===== config.mk =====
export PLATFORM = ihp-sg13g2
export DESIGN_NAME = vdp_dot_timing
export DESIGN_NICKNAME = d
export VERILOG_FILES = /design/src/rtl/vdp_dot_timing.sv
export SDC_FILE = /design/constraint.sdc
export NUM_CORES = 1
export LEC_CHECK = 0
export BUFFER_PORTS_ARGS = -buffer_cell sg13g2_buf_2
export CAP_MARGIN = 20
export CORE_UTILIZATION = 50
export CTS_BUF_LIST = sg13g2_buf_16
export DETAILED_ROUTE_END_ITERATION = 6
export PLACE_DENSITY = 0.77
export SYNTH_ARGS = -nofsm -noshare
export SYNTH_HDL_FRONTEND = slang
export SYNTH_SLANG_ARGS = --single-unit

===== constraint.sdc =====
create_clock -name CLK21M -period 1 [get_ports CLK21M]
set_input_delay 0.1 -clock CLK21M [delete_from_list [all_inputs] [get_ports CLK21M]]
set_output_delay 0.1 -clock CLK21M [all_outputs]
set_load 0.005 [all_outputs]

===== src/rtl/vdp_dot_timing.sv =====
// vdp_dot_timing: master dot/line/frame timing for the VDP pixel pipelines.
// Generates the 4-phase dot clock state, the 8-dot slot phase, the X/Y dot
// counters, the vertical display window, sync strobes and the interlace field.
// Display-mode bits are latched only on a frame wrap.
module vdp_dot_timing #(
    parameter logic [8:0] X_FIRST       = 9'h1F8,
    parameter logic [8:0] X_LAST        = 9'd341,
    parameter logic [8:0] Y_LAST_NTSC   = 9'd261,
    parameter logic [8:0] Y_LAST_PAL    = 9'd312,
    parameter logic [8:0] HSYNC_DOTS    = 9'd25,
    parameter logic [8:0] VS_START_NTSC = 9'd234,
    parameter logic [8:0] VS_START_PAL  = 9'd259,
    parameter logic [8:0] VS_LINES      = 9'd3,
    parameter logic [8:0] ACT_LINES_LN0 = 9'd192,
    parameter logic [8:0] ACT_LINES_LN1 = 9'd212
) (
    input  logic       CLK21M,
    input  logic       RESET,
    input  logic       REG_R9_PAL_MODE,
    input  logic       REG_R9_LN,
    input  logic       REG_R9_INTERLACE,
    output logic [1:0] DOTSTATE,
    output logic [2:0] EIGHTDOTSTATE,
    output logic [8:0] DOTCOUNTERX,
    output logic [8:0] DOTCOUNTERYP,
    output logic       BWINDOW_Y,
    output logic       HSYNC_N,
    output logic       VSYNC_N,
    output logic       FIELD,
    output logic       LINE_START,
    output logic       FRAME_START
);

    // Dot phase sequence 00 -> 01 -> 11 -> 10 (Gray order).
    typedef enum logic [1:0] {
        DS_P0 = 2'b00,
        DS_P1 = 2'b01,
        DS_P2 = 2'b11,
        DS_P3 = 2'b10
    } dot_phase_t;

    dot_phase_t r_phase;
    dot_phase_t w_phase_next;

    logic       w_x_step;
    logic       w_eight_load;

    logic [2:0] r_eight;
    logic [8:0] r_x;
    logic [8:0] r_y;
    logic       r_bwin;
    logic       r_hs_n;
    logic       r_vs_n;
    logic       r_field;
    logic       r_pal;
    logic       r_ln;
    logic       r_il;
    logic       r_line_start;
    logic       r_frame_start;

    logic       w_x_at_last;
    logic [8:0] w_x_next;
    logic [8:0] w_x_off;
    logic [8:0] w_x_next_off;
    logic       w_line_wrap;
    logic [8:0] w_ylast;
    logic       w_y_at_last;
    logic       w_frame_wrap;
    logic [8:0] w_y_next;
    logic       w_pal_next;
    logic       w_ln_next;
    logic       w_il_next;
    logic       w_field_next;
    logic [8:0] w_win_lines;
    logic       w_bwin_next;
    logic [8:0] w_vs_start;
    logic [8:0] w_vs_end;
    logic       w_vs_next_n;
    logic       w_hs_next_n;

    // Dot phase state register.
    always_ff @(posedge CLK21M or posedge RESET) begin
        if (RESET) begin
            r_phase <= DS_P0;
        end else begin
            r_phase <= w_phase_next;
        end
    end

    // Dot phase next-state: free-running, no enable.
    always_comb begin
        w_phase_next = DS_P0;
        unique case (r_phase)
            DS_P0: w_phase_next = DS_P1;
            DS_P1: w_phase_next = DS_P2;
            DS_P2: w_phase_next = DS_P3;
            DS_P3: w_phase_next = DS_P0;
            default: w_phase_next = DS_P0;
        endcase
    end

    // Dot phase decode: X steps on phase 11, slot phase loads on phase 10.
    always_comb begin
        DOTSTATE     = r_phase;
        w_x_step     = (r_phase == DS_P2);
        w_eight_load = (r_phase == DS_P3);
    end

    // Horizontal / vertical next-value logic and mode latching.
    always_comb begin
        w_x_at_last  = (r_x == X_LAST);
        w_x_next     = w_x_at_last ? X_FIRST : (r_x + 9'd1);
        w_x_off      = r_x - X_FIRST;
        w_x_next_off = w_x_next - X_FIRST;
        w_hs_next_n  = !(w_x_next_off < HSYNC_DOTS);

        w_line_wrap  = w_x_step && w_x_at_last;
        w_ylast      = (r_pal ? Y_LAST_PAL : Y_LAST_NTSC) + {8'd0, (r_il & r_field)};
        w_y_at_last  = (r_y == w_ylast);
        w_frame_wrap = w_line_wrap && w_y_at_last;
        w_y_next     = w_y_at_last ? '0 : (r_y + 9'd1);

        // Window/VSYNC must use the mode that applies to the line being
        // entered, so a frame wrap sees the freshly latched bits.
        w_pal_next   = w_frame_wrap ? REG_R9_PAL_MODE  : r_pal;
        w_ln_next    = w_frame_wrap ? REG_R9_LN        : r_ln;
        w_il_next    = w_frame_wrap ? REG_R9_INTERLACE : r_il;
        w_field_next = w_frame_wrap ? (REG_R9_INTERLACE & ~r_field) : r_field;

        w_win_lines  = w_ln_next ? ACT_LINES_LN1 : ACT_LINES_LN0;
        w_bwin_next  = (w_y_next < w_win_lines);
        w_vs_start   = w_pal_next ? VS_START_PAL : VS_START_NTSC;
        w_vs_end     = w_vs_start + VS_LINES;
        w_vs_next_n  = !((w_y_next >= w_vs_start) && (w_y_next < w_vs_end));
    end

    // Horizontal counter, slot phase and HSYNC.
    always_ff @(posedge CLK21M or posedge RESET) begin
        if (RESET) begin
            r_x     <= X_FIRST;
            r_eight <= 3'd7;
            r_hs_n  <= 1'b1;
        end else begin
            if (w_x_step) begin
                r_x    <= w_x_next;
                r_hs_n <= w_hs_next_n;
            end
            if (w_eight_load) begin
                r_eight <= w_x_off[2:0];
            end
        end
    end

    // Line counter, vertical window and VSYNC, updated on line wrap.
    always_ff @(posedge CLK21M or posedge RESET) begin
        if (RESET) begin
            r_y    <= '0;
            r_bwin <= 1'b0;
            r_vs_n <= 1'b1;
        end else if (w_line_wrap) begin
            r_y    <= w_y_next;
            r_bwin <= w_bwin_next;
            r_vs_n <= w_vs_next_n;
        end
    end

    // Mode bits and field flag, updated only on frame wrap.
    always_ff @(posedge CLK21M or posedge RESET) begin
        if (RESET) begin
            r_pal   <= 1'b0;
            r_ln    <= 1'b0;
            r_il    <= 1'b0;
            r_field <= 1'b0;
        end else begin
            r_pal   <= w_pal_next;
            r_ln    <= w_ln_next;
            r_il    <= w_il_next;
            r_field <= w_field_next;
        end
    end

    // One-clock line/frame start strobes following each wrap edge.
    always_ff @(posedge CLK21M or posedge RESET) begin
        if (RESET) begin
            r_line_start  <= 1'b0;
            r_frame_start <= 1'b0;
        end else begin
            r_line_start  <= w_line_wrap;
            r_frame_start <= w_frame_wrap;
        end
    end

    // Output mapping.
    always_comb begin
        EIGHTDOTSTATE = r_eight;
        DOTCOUNTERX   = r_x;
        DOTCOUNTERYP  = r_y;
        BWINDOW_Y     = r_bwin;
        HSYNC_N       = r_hs_n;
        VSYNC_N       = r_vs_n;
        FIELD         = r_field;
        LINE_START    = r_line_start;
        FRAME_START   = r_frame_start;
    end

endmodule


## After elaboration in Yosys (flattened, before gate mapping)

Index checks and enable logic that the tools add are counted.

| cells by class | value |
|---|---|
| equality and inequality tests | 5 |
| bitwise operators | 3 |
| mux-type cells | 8 |
| reduce and logical (&&, ||, !) cells | 6 |
| $lt $le $gt $ge | 4 |
| $add $sub $neg | 6 |

Operator list:

| operator | number |
|---|---|
| 9-bit two-way mux | 3 |
| 9-bit by 1-bit adder with 9-bit output, second input constant | 2 |
| 9-bit by 1-bit adder with 9-bit output | 1 |
| 9-bit by 2-bit adder with 9-bit output, second input constant | 1 |
| 9-bit == test | 1 |
| 9-bit == test, second input constant | 1 |
| 9-bit greater-or-equal comparator | 1 |
| 9-bit by 5-bit less-than comparator with 1-bit output, second input constant | 1 |
| 9-bit by 8-bit less-than comparator with 1-bit output | 1 |
| 9-bit less-than comparator | 1 |
| 9-bit subtractor, second input constant | 1 |
| 2-bit one-hot mux with 4 select lines | 1 |
| 6-bit two-way mux | 1 |
| 5-bit two-way mux | 1 |
| 2-bit == test, second input constant | 2 |
| 1-bit logical AND | 3 |
| 3-bit by 1-bit subtractor with 3-bit output, second input constant | 1 |
| 1-bit AND | 2 |
| 2-bit by 1-bit == test with 1-bit output, second input constant | 1 |
| 1-bit logical NOT | 2 |
| 2-bit logical NOT | 1 |
| 1-bit two-way mux | 2 |
| 1-bit NOT | 1 |

| word-level totals | value |
|---|---|
| logic and storage cells | 45 |
| bits in registers | 32 |

## Longest topological paths before layout

Gate-level depths: netlist (run 1).

| depth | value |
|---|---|
| depth in word-level cells | 10 |
| gate-level depth with buffers | 7 |
| mapped depth without buffers | 6 |

## Least setup slack after synthesis (run 1)

No wires, ideal clock.

| path | value |
|---|---|
| path type | register to register |
| start | register r_y[1] (netlist: DOTCOUNTERYP[1]) |
| end | register r_pal |
| stages on the path, launching flop included | 7 |
| path slack | -0.153 ns |
| clock period less this slack | 1.153 ns |
| data arrival time | 1.031 ns |
| cell sequence | dfrbpq_1 > inv_2 > nor4_1 > a221oi_1 > or4_1 > nor2_2 > mux2_1 |

| on the way | value |
|---|---|
| word-level cells in the longest chain between the ends | 3 |

RTL lines:

| what | line | text |
|---|---|---|
| start: declaration | 50 | `logic [8:0] r_y;` |
| start signal: assignment | 161 | `r_y <= w_y_next;` |
| 9-bit == test | 119 | `w_y_at_last = (r_y == w_ylast);` |
| 1-bit logical AND | 120 | `w_frame_wrap = w_line_wrap && w_y_at_last;` |
| 1-bit two-way mux | 125 | `w_pal_next = w_frame_wrap ? REG_R9_PAL_MODE : r_pal;` |
| net w_pal_next | 70 | `logic w_pal_next;` |
| end signal: assignment | 175 | `r_pal <= w_pal_next;` |
| end: declaration | 55 | `logic r_pal;` |

The timed path passes the listed nets, and every way through them passes these cells.
A chain may end at the register's enable or synchronous reset.

## Final worst setup path (run 1)

| path | value |
|---|---|
| start | register r_y[1] (netlist: DOTCOUNTERYP[1]) |
| end | register r_ln |

| on the way | value |
|---|---|
| word-level cells in the longest chain between the ends | 3 |

RTL lines:

| what | line | text |
|---|---|---|
| 9-bit == test | 119 |  |
| 1-bit logical AND | 120 |  |
| 1-bit two-way mux | 126 | `w_ln_next = w_frame_wrap ? REG_R9_LN : r_ln;` |
| net w_ln_next | 71 | `logic w_ln_next;` |
| end signal: assignment | 176 | `r_ln <= w_ln_next;` |
| end: declaration | 56 | `logic r_ln;` |

The timed path passes the listed nets, and every way through them passes these cells.

==> out/metrics.csv, run 1 <==
stage,metric,value,unit
detailed_routing,drc,0,
critical_path,cp_top_family,simple AND/OR/NAND/NOR gates,
clocking,cts-root-buf,buf_16,
placement,place_hpwl,5.37,mm
final_layout,stdcell_area,0.00480,mm^2
sta,finalSetupViolations,22,
synth,synth_area_leaders,"dfrbpq_1 (49%), o21ai_1 (4.6%), xnor2_1 (4.6%)",
placement,port_buffers,33,
clocking,cts_tree,done,
sta,grt_setup_unrepaired,yes,
critical_path,critPathMaxFanout,4,
grt,grt_pass1_wl,12.0,mm
detailed_routing,routed_wl,7.86,mm
synth,syn_area,0.00317,mm^2
power_and_ir_drop,peakVddDrop,6840,uV
critical_path,crit_arrival,1190,ps
placement,post_dp_cell_area,0.00402,mm^2
synth,synth-seq-area-share,0.495,
critical_path,crit_slowest_cell,or4_1,
outcome,violations,setup timing,
detailed_routing,routed_via_density,5.72,
outcome,status,"complete, but fails checks",
sta,post-route-period-util,1.15,
synth,syn-num-nets,201,
critical_path,worst_setup_path_start_kind,register,
synth,synth_largest_area_cell,dfrbpq_1,
floorplan,ioPinCount,34,
synth,yosysTopAreaCellShare,0.495,
synth,avgSynthCellArea,16.2,um^2
critical_path,cp_slowest_stage_delay,230,ps
sta,maxClockFrequency,868,MHz
hold_path,hold_path.class,input pin to register,
synth,netlist-cell-type-count,33,
detailed_routing,ant_nets,0,
sta,finalHoldViolCount,0,
sta,min_period,1150,ps
critical_path,critPathKind,register to register,
floorplan,die_area,0.0131,mm^2
clocking,clk_latency,160,ps
clocking,cts_buffers,9,
sta,drv_slew,0,
placement,post-place-ws,-123,ps
floorplan,rows,20,
grt,grt_pass1_vias,1887,
floorplan,start_util,0.529,
grt,grt_max_degree,9,
floorplan,die_w,115,um
critical_path,crit_chain,"inv_2, nor4_1, a221oi_1, or4_1, nor2_2, mux2_1",
clocking,cts.path.max_buffers,2,
grt,globalRouteOverflowTotal,0,
clocking,ctsHtreeMaxLevel,3,
power_and_ir_drop,leakage,116,nW
power_and_ir_drop,p_total,3.52,mW
detailed_routing,dr.pass1.iters,5,
placement,gp_congestion,0.473,
synth,synth-seq-cells,32,
final_layout,fin_cells,332,
placement,numPlacedInstances,298,
floorplan,dieHeight,115,um
clocking,clk_pin_slew_worst_paths,20,ps
sta,finalClockSkew,4.13,ps
sta,whs,142,ps
final_layout,n_antenna_cell,0,
critical_path,r2r_slack,-150,ps
critical_path,critPathRequiredTime,1040,ps
clocking,clkSinkCount,32,
flow_run,drv_cap,0,
final_layout,layout-drive-gt1-share,0.337,
floorplan,nWellTaps,0,
synth,syn_inst,196,
grt,antenna_found_initial,0,
sta,drv_fanout,0,
final_layout,syn2layout_area_growth,51.3,%
sta,relSlewSlack,0.905,
critical_path,cp_num_buf_inv,1,
detailed_routing,routedWlPerCell,23.7,um
detailed_routing,vias,1899,
sta,setup-tns-final,-2120,ps
detailed_routing,drtIter0Drc,131,
power_and_ir_drop,power_density,733,mW/mm^2
sta,tightest_slew,238,ps
final_layout,final_util,0.801,
final_layout,num-nets-final,332,
critical_path,cp-end-kind,register,
floorplan,coreArea,0.00599,mm^2
synth,yosysWarnings,1,
grt,grtUsageTotal,0.0840,
sta,setup_ws,-152,ps
-- state kept, by name (all words and copies together) (netlist names), 2 cells and up --
signal,flops
DOTCOUNTERX,9
DOTCOUNTERYP,9
EIGHTDOTSTATE,3
DOTSTATE,2
-- cell families after synthesis --
logic type,after synthesis,share of synthesized area
DFF,32,0.495
xor gates and xnor gates,13,0.0595
AOI/OAI and AO/OA,34,0.110
buffers and inverters,29,0.0607
muxes,5,0.0286
and+or+nand+nor,83,0.247
-- synthesized netlist by cell type, drive strengths merged --
library cell	count
a21o	4
a21oi	8
a221oi	4
a22oi	2
and2	3
and3	1
and4	2
buf	5
dfrbpq	32
inv	24
mux2	5
nand2	20
nand2b	2
nand3	10
nand3b	1
nand4	3
nor2	15
nor2b	1
nor3	14
nor4	4
o21ai	16
or2	1
or3	3
or4	3
xnor2	10
xor2	3
-- timing repair --
action	4_1_cts	5_1_grt
hold buffers	0	0
endpoints found under the setup margin	24	26
setup buffers	6	14
pin swaps	24	21
resized for setup	17	22
-- power by group --
group / switching [mW] / internal (mW)
clock network: 0.487 / 1.33
registers: 0 / 1.67
logic: 0.0200 / 0.00854
total: 0.507 / 3.01
-- metal layers --
layer	global-route usage	wire length, um	share of wire	vias to the layer above
Metal5	0	6	0.00076	-
Metal1	-	-	-	974
Metal3	0.114	2870	0.36	76
Metal2	0.235	4580	0.58	847
Metal4	0.00110	403	0.051	2
-- path summary, 6_finish.rpt --
path / startpoint / end / depth (start not counted)
setup / recovery: DOTCOUNTERYP[1] / r_ln / 6
hold / removal: REG_R9_PAL_MODE / r_pal / 2
setup reg to reg: DOTCOUNTERYP[1] / r_ln / 6
hold reg to reg: EIGHTDOTSTATE[1] / EIGHTDOTSTATE[1] / 2
max in group asynchronous: RESET / DOTCOUNTERX[7] / 3
min in group asynchronous: RESET / DOTCOUNTERYP[1] / 2
-- layout make-up --
| type | count | area, um^2 |
|---|---|---|
| multi-input cells | 135 | 1520 |
| clock inverters | 7 | 38.1 |
| flip-flops and latches | 32 | 1590 |
| inverters | 24 | 140 |
| clock buffers | 9 | 408 |
| fillers | 233 | 1190 |
| repair buffers | 125 | 1090 |
-- cell usage in the layout (no fill, tap or decap), types with 4 or more instances in the layout --
cell type,n
buf_1,69
buf_2,47
inv_1,26
dfrbpq_1,19
o21ai_1,16
dfrbpq_2,13
nand2_1,13
nand3_1,10
xnor2_1,10
buf_16,9
nor3_2,8
nor2_2,8
nand2_2,7
nor2_1,7
a21oi_1,6
nor3_1,6
inv_2,5
mux2_1,5
buf_4,5
a221oi_1,4
a21o_1,4
buf_8,4
No activity file was read; power rests on OpenSTA's default activity.
==> run 2: changes to the inputs <==
--- a/config.mk
+++ b/config.mk
@@ -7,10 +7,12 @@
 export LEC_CHECK = 0
 export BUFFER_PORTS_ARGS = -buffer_cell sg13g2_buf_2
 export CAP_MARGIN = 20
-export CORE_UTILIZATION = 50
+export CELL_PAD_IN_SITES_DETAIL_PLACEMENT = 1
+export CELL_PAD_IN_SITES_GLOBAL_PLACEMENT = 2
+export CORE_UTILIZATION = 33
 export CTS_BUF_LIST = sg13g2_buf_16
 export DETAILED_ROUTE_END_ITERATION = 6
-export PLACE_DENSITY = 0.77
+export PLACE_DENSITY_LB_ADDON = 0.1
 export SYNTH_ARGS = -nofsm -noshare
 export SYNTH_HDL_FRONTEND = slang
 export SYNTH_SLANG_ARGS = --single-unit
==> out/metrics.csv, run 2 (synthesized netlist as in run 1, its figures left out) <==
stage,metric,value,unit,change
final_layout,layout-drive-gt1-share,0.338,,+0.00102
clocking,ctsHtreeMaxLevel,3,,unchanged
critical_path,critPathKind,register to register,,
power_and_ir_drop,p_sw_frac,0.151,,+0.00682
detailed_routing,vias,1831,,-3.6%
sta,tightest_slew,219,ps,-19.0 ps
detailed_routing,drtIter0Drc,113,,-14%
critical_path,worst_setup_path_start_kind,register,,
critical_path,cp-end-kind,register,,
placement,post-place-ws,-209,ps,-86.7 ps
final_layout,fin_cells,331,,-0.30%
final_layout,layout_common_cells,"buf_1 (65), buf_2 (48), inv_1 (27)",,
clocking,cts_tree,done,,
detailed_routing,drc,0,,unchanged
clocking,cts-root-buf,buf_16,,
power_and_ir_drop,leakage,273,nW,+140%
sta,drv_slew,0,,unchanged
hold_path,hold_path.class,input pin to register,,
clocking,hold_buffers,0,,unchanged
sta,min_period,1200,ps,+53.1 ps
detailed_routing,wl_metal2,5.06,mm,+10%
grt,grtUsageTotal,0.0654,,-0.0186
sta,post-route-period-util,1.20,,+0.0531
flow_run,drv_cap,0,,unchanged
detailed_routing,wl_metal4,100,um,-75%
floorplan,dieHeight,133,um,+16%
sta,drv_fanout,0,,unchanged
critical_path,critPathMaxFanout,4,,unchanged
final_layout,n_antenna_cell,0,,unchanged
power_and_ir_drop,comb_power_share,0.009,,about the same
sta,grt_setup_unrepaired,yes,,
final_layout,seq_area,0.00159,mm^2,-0.11%
final_layout,multi_input_area,0.00152,mm^2,unchanged
floorplan,ioPinCount,34,,unchanged
sta,whs,133,ps,-9.59 ps
detailed_routing,ant_nets,0,,unchanged
floorplan,die_w,133,um,+16%
placement,numPlacedInstances,303,,+1.7%
grt,globalRouteOverflowTotal,0,,unchanged
detailed_routing,routed_via_density,5.53,,-3.3%
detailed_routing,routedWlPerCell,24.7,um,+4.5%
placement,place_hpwl,6.15,mm,+15%
grt,grt_max_degree,9,,unchanged
sta,setup_ws,-205,ps,-53.1 ps
outcome,violations,setup timing,,
clocking,cts.path.max_buffers,2,,unchanged
grt,antenna_found_initial,0,,unchanged
final_layout,layout_commonest_cell,buf_1,,
detailed_routing,metal3_length,3.03,mm,+5.5%
final_layout,syn2layout_area_growth,51.8,%,
power_and_ir_drop,clkPwrFrac,0.519,,+0.003
critical_path,critPathRequiredTime,1040,ps,about the same
clocking,cts_buffers,9,,unchanged
detailed_routing,routed_wl,8.19,mm,+4.2%
power_and_ir_drop,seqPwrFrac,0.472,,-0.004
floorplan,coreArea,0.00921,mm^2,+54%
floorplan,nWellTaps,0,,unchanged
clocking,clk_latency,160,ps,about the same
power_and_ir_drop,power_density,738,mW/mm^2,+0.62%
final_layout,fillers,642,,+180%
grt,grt_pass1_wl,12.7,mm,+6.3%
placement,port_buffers,33,,unchanged
clocking,clk_pin_slew_worst_paths,20,ps,about the same
power_and_ir_drop,switchingPower,0.536,mW,+5.7%
clocking,clkSinkCount,32,,unchanged
final_layout,num-nets-final,331,,-0.30%
placement,gp_congestion,0.472,,-0.11%
outcome,status,"complete, but fails checks",,
sta,relSlewSlack,0.913,,+0.00756
critical_path,crit_arrival,1240,ps,+50 ps
sta,maxClockFrequency,830,MHz,-4.4%
sta,finalSetupViolations,22,,unchanged
floorplan,die_area,0.0177,mm^2,+35%
grt,grt_pass1_vias,1963,,+4.0%
power_and_ir_drop,peakVddDrop,7720,uV,+13%
power_and_ir_drop,internal_power,3.01,mW,+0.15%
floorplan,start_util,0.344,,-0.185
critical_path,r2r_slack,-200,ps,-50 ps
floorplan,rows,25,,+25%
detailed_routing,dr.pass1.iters,4,,-1
detailed_routing,topRoutingLayerUsed,Metal4,,
sta,finalClockSkew,3.94,ps,-0.182 ps
sta,finalHoldViolCount,0,,unchanged
## run 2: final cells by class
class	instances	area share
Clock buffer	9	0.0848
Clock inverter	7	0.00792
Inverter	24	0.0309
Multi-Input combinational cell	135	0.317
Sequential cell	32	0.330
Timing Repair Buffer	124	0.229
## run 2: power groups by stage
stage               Sequential (mW)  Combinational [mW]  Clock, mW
floorplan                      1.69              0.0129          0
global placement               1.69              0.0327          0
detailed placement             1.69              0.0347          0
CTS                            1.67              0.0348       1.86
global route                   1.67              0.0365       1.92
finish                         1.67              0.0332       1.84
## run 2: metrics by stage
stage               power (mW)  setup TNS [ps]   util  area (um^2)
finish                    3.55           -2530  0.523         4810
global route              3.63           -4340  0.523         4810
CTS                       3.57           -2320  0.511         4700
detailed placement        1.72           -2710  0.445         4100
global placement          1.72           -2010  0.445         4100
floorplan                 1.70            -604      -         3230
## run 2: worst paths after layout
kind | from | end | cells after the start
max | FIELD | r_il | 7
min | REG_R9_LN | r_ln | 2
max reg2reg | FIELD | r_il | 7
min reg2reg | EIGHTDOTSTATE[0] | EIGHTDOTSTATE[0] | 2
max in group asynchronous | RESET | EIGHTDOTSTATE[0] | 3
min in group asynchronous | RESET | FIELD | 2
## run 2: routing by layer
metal | vias to the layer above | track usage
Metal5 | - | 0
Metal4 | 0 | 0
Metal3 | 25 | 0.0889
Metal2 | 840 | 0.185
Metal1 | 966 | -
## run 2: timing repair
| item | in CTS | in global routing |
|---|---|---|
| cloned | 0 | 0 |
| setup buffers | 9 | 7 |
| resized for setup | 19 | 14 |
| pin swaps | 27 | 32 |
| endpoints found under the setup margin | 24 | 25 |
## run 2: critical path, cell delays in order (launching register included)
cell,delay [ps]
dfrbpq_2,180
nand2_2,70
buf_1,90
nor4_2,110
a221oi_1,90
or4_1,210
nor2_2,140
mux2_1,200
==> run 3: changes to the inputs <==
--- a/config.mk
+++ b/config.mk
@@ -5,11 +5,12 @@
 export SDC_FILE = /design/constraint.sdc
 export NUM_CORES = 1
 export LEC_CHECK = 0
+export ABC_AREA = 1
 export BUFFER_PORTS_ARGS = -buffer_cell sg13g2_buf_2
 export CAP_MARGIN = 20
 export CELL_PAD_IN_SITES_DETAIL_PLACEMENT = 1
 export CELL_PAD_IN_SITES_GLOBAL_PLACEMENT = 2
-export CORE_UTILIZATION = 33
+export CORE_UTILIZATION = 32
 export CTS_BUF_LIST = sg13g2_buf_16
 export DETAILED_ROUTE_END_ITERATION = 6
 export PLACE_DENSITY_LB_ADDON = 0.1
==> out/metrics.csv, run 3 <==
stage,metric,value,unit,change
outcome,status,"complete, but fails checks",,
outcome,violations,setup timing,,
power_and_ir_drop,power_density,688,mW/mm^2,-6.8%
sta,finalSetupViolations,22,,unchanged
placement,post-place-ws,-319,ps,-110 ps
critical_path,critPathRequiredTime,1050,ps,about the same
final_layout,layout-drive-gt1-share,0.371,,+0.0331
hold_path,hold_path.class,input pin to register,,
final_layout,num-nets-final,385,,+16%
synth,netlist-cell-type-count,25,,-24%
critical_path,crit_chain,"inv_2, nand2_2, o21ai_1, nor2b_2, nand3_1, buf_2, nand2_2, nand2_2, nor2_2, nor2b_1, nor2_1, nand2_1, nand2_1",,
sta,min_period,1320,ps,+114 ps
critical_path,crit_arrival,1370,ps,+130 ps
clocking,ctsHtreeMaxLevel,3,,unchanged
placement,post_dp_cell_area,0.00419,mm^2,+2.4%
floorplan,die_area,0.0183,mm^2,+3.6%
critical_path,crit_slowest_cell,dfrbpq_2,,
synth,syn-num-nets,234,,+16%
critical_path,critPathMaxFanout,5,,+1
sta,tightest_slew,227,ps,+7.75 ps
clocking,clkSinkCount,32,,unchanged
synth,synth_xor_xnor_area_share,0.0450,,-0.0145
synth,synth-seq-cells,32,,unchanged
clocking,clk_latency,160,ps,about the same
critical_path,critPathKind,register to register,,
grt,globalRouteOverflowTotal,0,,unchanged
synth,synth.area.mux_share,0.00563,,-0.0230
synth,synth-seq-area-share,0.486,,-0.00836
floorplan,ioPinCount,34,,unchanged
clocking,hold_buffers,0,,unchanged
synth,synth_compound_area_frac,0.101,,-0.00915
synth,synth_common_cells,"nand2_1 (51), inv_1 (33), dfrbpq_1 (32), nor2_1 (23), a21oi_1 (18)",,
detailed_routing,ant_nets,0,,unchanged
sta,maxClockFrequency,758,MHz,-8.7%
sta,relSlewSlack,0.910,,-0.00309
placement,gp_congestion,0.456,,-3.3%
detailed_routing,drc,0,,unchanged
floorplan,start_util,0.329,,-0.0156
detailed_routing,routed_wl,8.28,mm,+1.1%
synth,synth_comb_area_leader,simple AND/OR/NAND/NOR gates,,
clocking,cts_tree,done,,
detailed_routing,vias,1884,,+2.9%
floorplan,die_w,135,um,+1.8%
sta,setup_ws,-319,ps,-114 ps
floorplan,dieHeight,135,um,+1.8%
floorplan,coreArea,0.00981,mm^2,+6.6%
clocking,clk_pin_slew_worst_paths,20,ps,about the same
flow_run,drv_cap,0,,unchanged
detailed_routing,routed_via_density,4.89,,-12%
critical_path,cp_slowest_stage_delay,180,ps,-30 ps
synth,synth_largest_area_cell,dfrbpq_1,,
final_layout,layout_commonest_cell,buf_1,,
synth,yosys.area_share.simple,0.282,,+0.0358
synth,synth_area_leaders,"dfrbpq_1 (49%), nand2_1 (11%), inv_1 (5.6%)",,
critical_path,worst_setup_path_start_kind,register,,
sta,drv_fanout,0,,unchanged
placement,place_hpwl,6.09,mm,-0.98%
grt,grtUsageTotal,0.0636,,-0.00171
floorplan,nWellTaps,0,,unchanged
synth,syn_inst,229,,+17%
synth,yosysWarnings,1,,unchanged
grt,grt_pass1_wl,12.7,mm,-0.28%
synth,yosysTopAreaCellShare,0.486,,-0.00836
sta,finalHoldViolCount,0,,unchanged
power_and_ir_drop,peakVddDrop,19200,uV,+150%
final_layout,final_util,0.525,,+0.00222
sta,grt_setup_unrepaired,yes,,
grt,grt_max_degree,9,,unchanged
detailed_routing,drtIter0Drc,54,,-52%
critical_path,cp_num_buf_inv,2,,+1
clocking,cts-root-buf,buf_16,,
grt,grt_pass1_vias,2053,,+4.6%
sta,post-route-period-util,1.32,,+0.114
clocking,cts.path.max_buffers,2,,unchanged
placement,port_buffers,33,,unchanged
final_layout,stdcell_area,0.00515,mm^2,+7.0%
final_layout,n_antenna_cell,0,,unchanged
critical_path,cp-end-kind,register,,
critical_path,cp_top_family,simple AND/OR/NAND/NOR gates,,
synth,synthMostInstantiatedCell,nand2_1,,
critical_path,path_common_cell,nand2_2,,
synth,ys.flop_type,dfrbpq_1,,
final_layout,layout_common_cells,"buf_1 (84), buf_2 (52), inv_1 (33)",,
final_layout,syn2layout_area_growth,59.7,%,
sta,drv_slew,0,,unchanged
clocking,cts_buffers,9,,unchanged
power_and_ir_drop,leakage,290,nW,+6.2%
detailed_routing,dr.pass1.iters,4,,unchanged
sta,finalClockSkew,2.84,ps,-1.10 ps
detailed_routing,routedWlPerCell,21.5,um,-13%
synth,syn_area,0.00322,mm^2,+1.7%
floorplan,rows,26,,+4.0%
sta,setup-tns-final,-3250,ps,-721 ps
synth,avgSynthCellArea,14.1,um^2,-13%
grt,antenna_found_initial,0,,unchanged
[run 3: logic make-up (layout without fill, tap and decap cells)]
| kind of cell | after synthesis | in the layout |
|---|---|---|
| and+or+nand+nor | 110 | 110 |
| xor gates and xnor gates | 10 | 10 |
| buffers and inverters | 41 | 197 |
| muxes | 1 | 1 |
| AOI/OAI and AO/OA | 35 | 35 |
| DFF | 32 | 32 |
[run 3: layer usage]
metal | GRT usage | vias to the layer above | part of all wire | wire, um
Metal1 | - | 1056 | - | -
Metal2 | 0.173 | 822 | 0.62 | 5120
Metal3 | 0.0915 | 6 | 0.38 | 3150
Metal4 | 0 | 0 | 0.0017 | 14
Metal5 | 0 | - | 0 | 0
[run 3: path summary, 6_finish.rpt]
kind                                  start                to  slack, ps  depth (start not counted)
max reg2reg                 DOTCOUNTERYP[2]           VSYNC_N       -320                         13
max                         DOTCOUNTERYP[2]           VSYNC_N       -320                         13
min in group asynchronous             RESET       DOTSTATE[0]        290                          2
min                        REG_R9_INTERLACE             FIELD        140                          3
max in group asynchronous             RESET    DOTCOUNTERX[8]        410                          3
min reg2reg                EIGHTDOTSTATE[1]  EIGHTDOTSTATE[1]        290                          2
[run 3: layout make-up]
cell class              count  area, um^2
clock buffers               9         408
clock inverters             7        38.1
fillers                   718        4660
inverters                  35         210
multi-input cells         156        1570
flip-flops and latches     32        1590
repair buffers            146        1330
[run 3: through the flow]
step	power, mW	cells	hold slack, ps
after CTS	3.58	375	129
after global routing	3.63	385	142
after floorplan	1.68	229	208
after global placement	1.70	346	277
final	3.54	385	144
after detailed placement	1.70	346	283
[run 3: worst reg2reg max path: stages (launching register included)]
cell      delay [ps]
dfrbpq_2         180
inv_2             70
nand2_2           60
o21ai_1          120
nor2b_2          180
nand3_1          140
buf_2            120
nand2_2           40
nand2_2           60
nor2_2            50
nor2b_1           40
nor2_1            50
nand2_1           50
nand2_1           30
[run 3: power by group]
part / internal (mW) / switching (mW)
registers: 1.66 / 0.000932
clock network: 1.33 / 0.521
logic: 0.0127 / 0.0225
[run 3: what timing repair did]
item                                    in CTS  in global routing
pin swaps                                   18                 20
resized for setup                           34                 46
endpoints found under the hold margin        0                  0
setup buffers                               16                 19
cloned                                       0                  0
endpoints found under the setup margin      21                 26
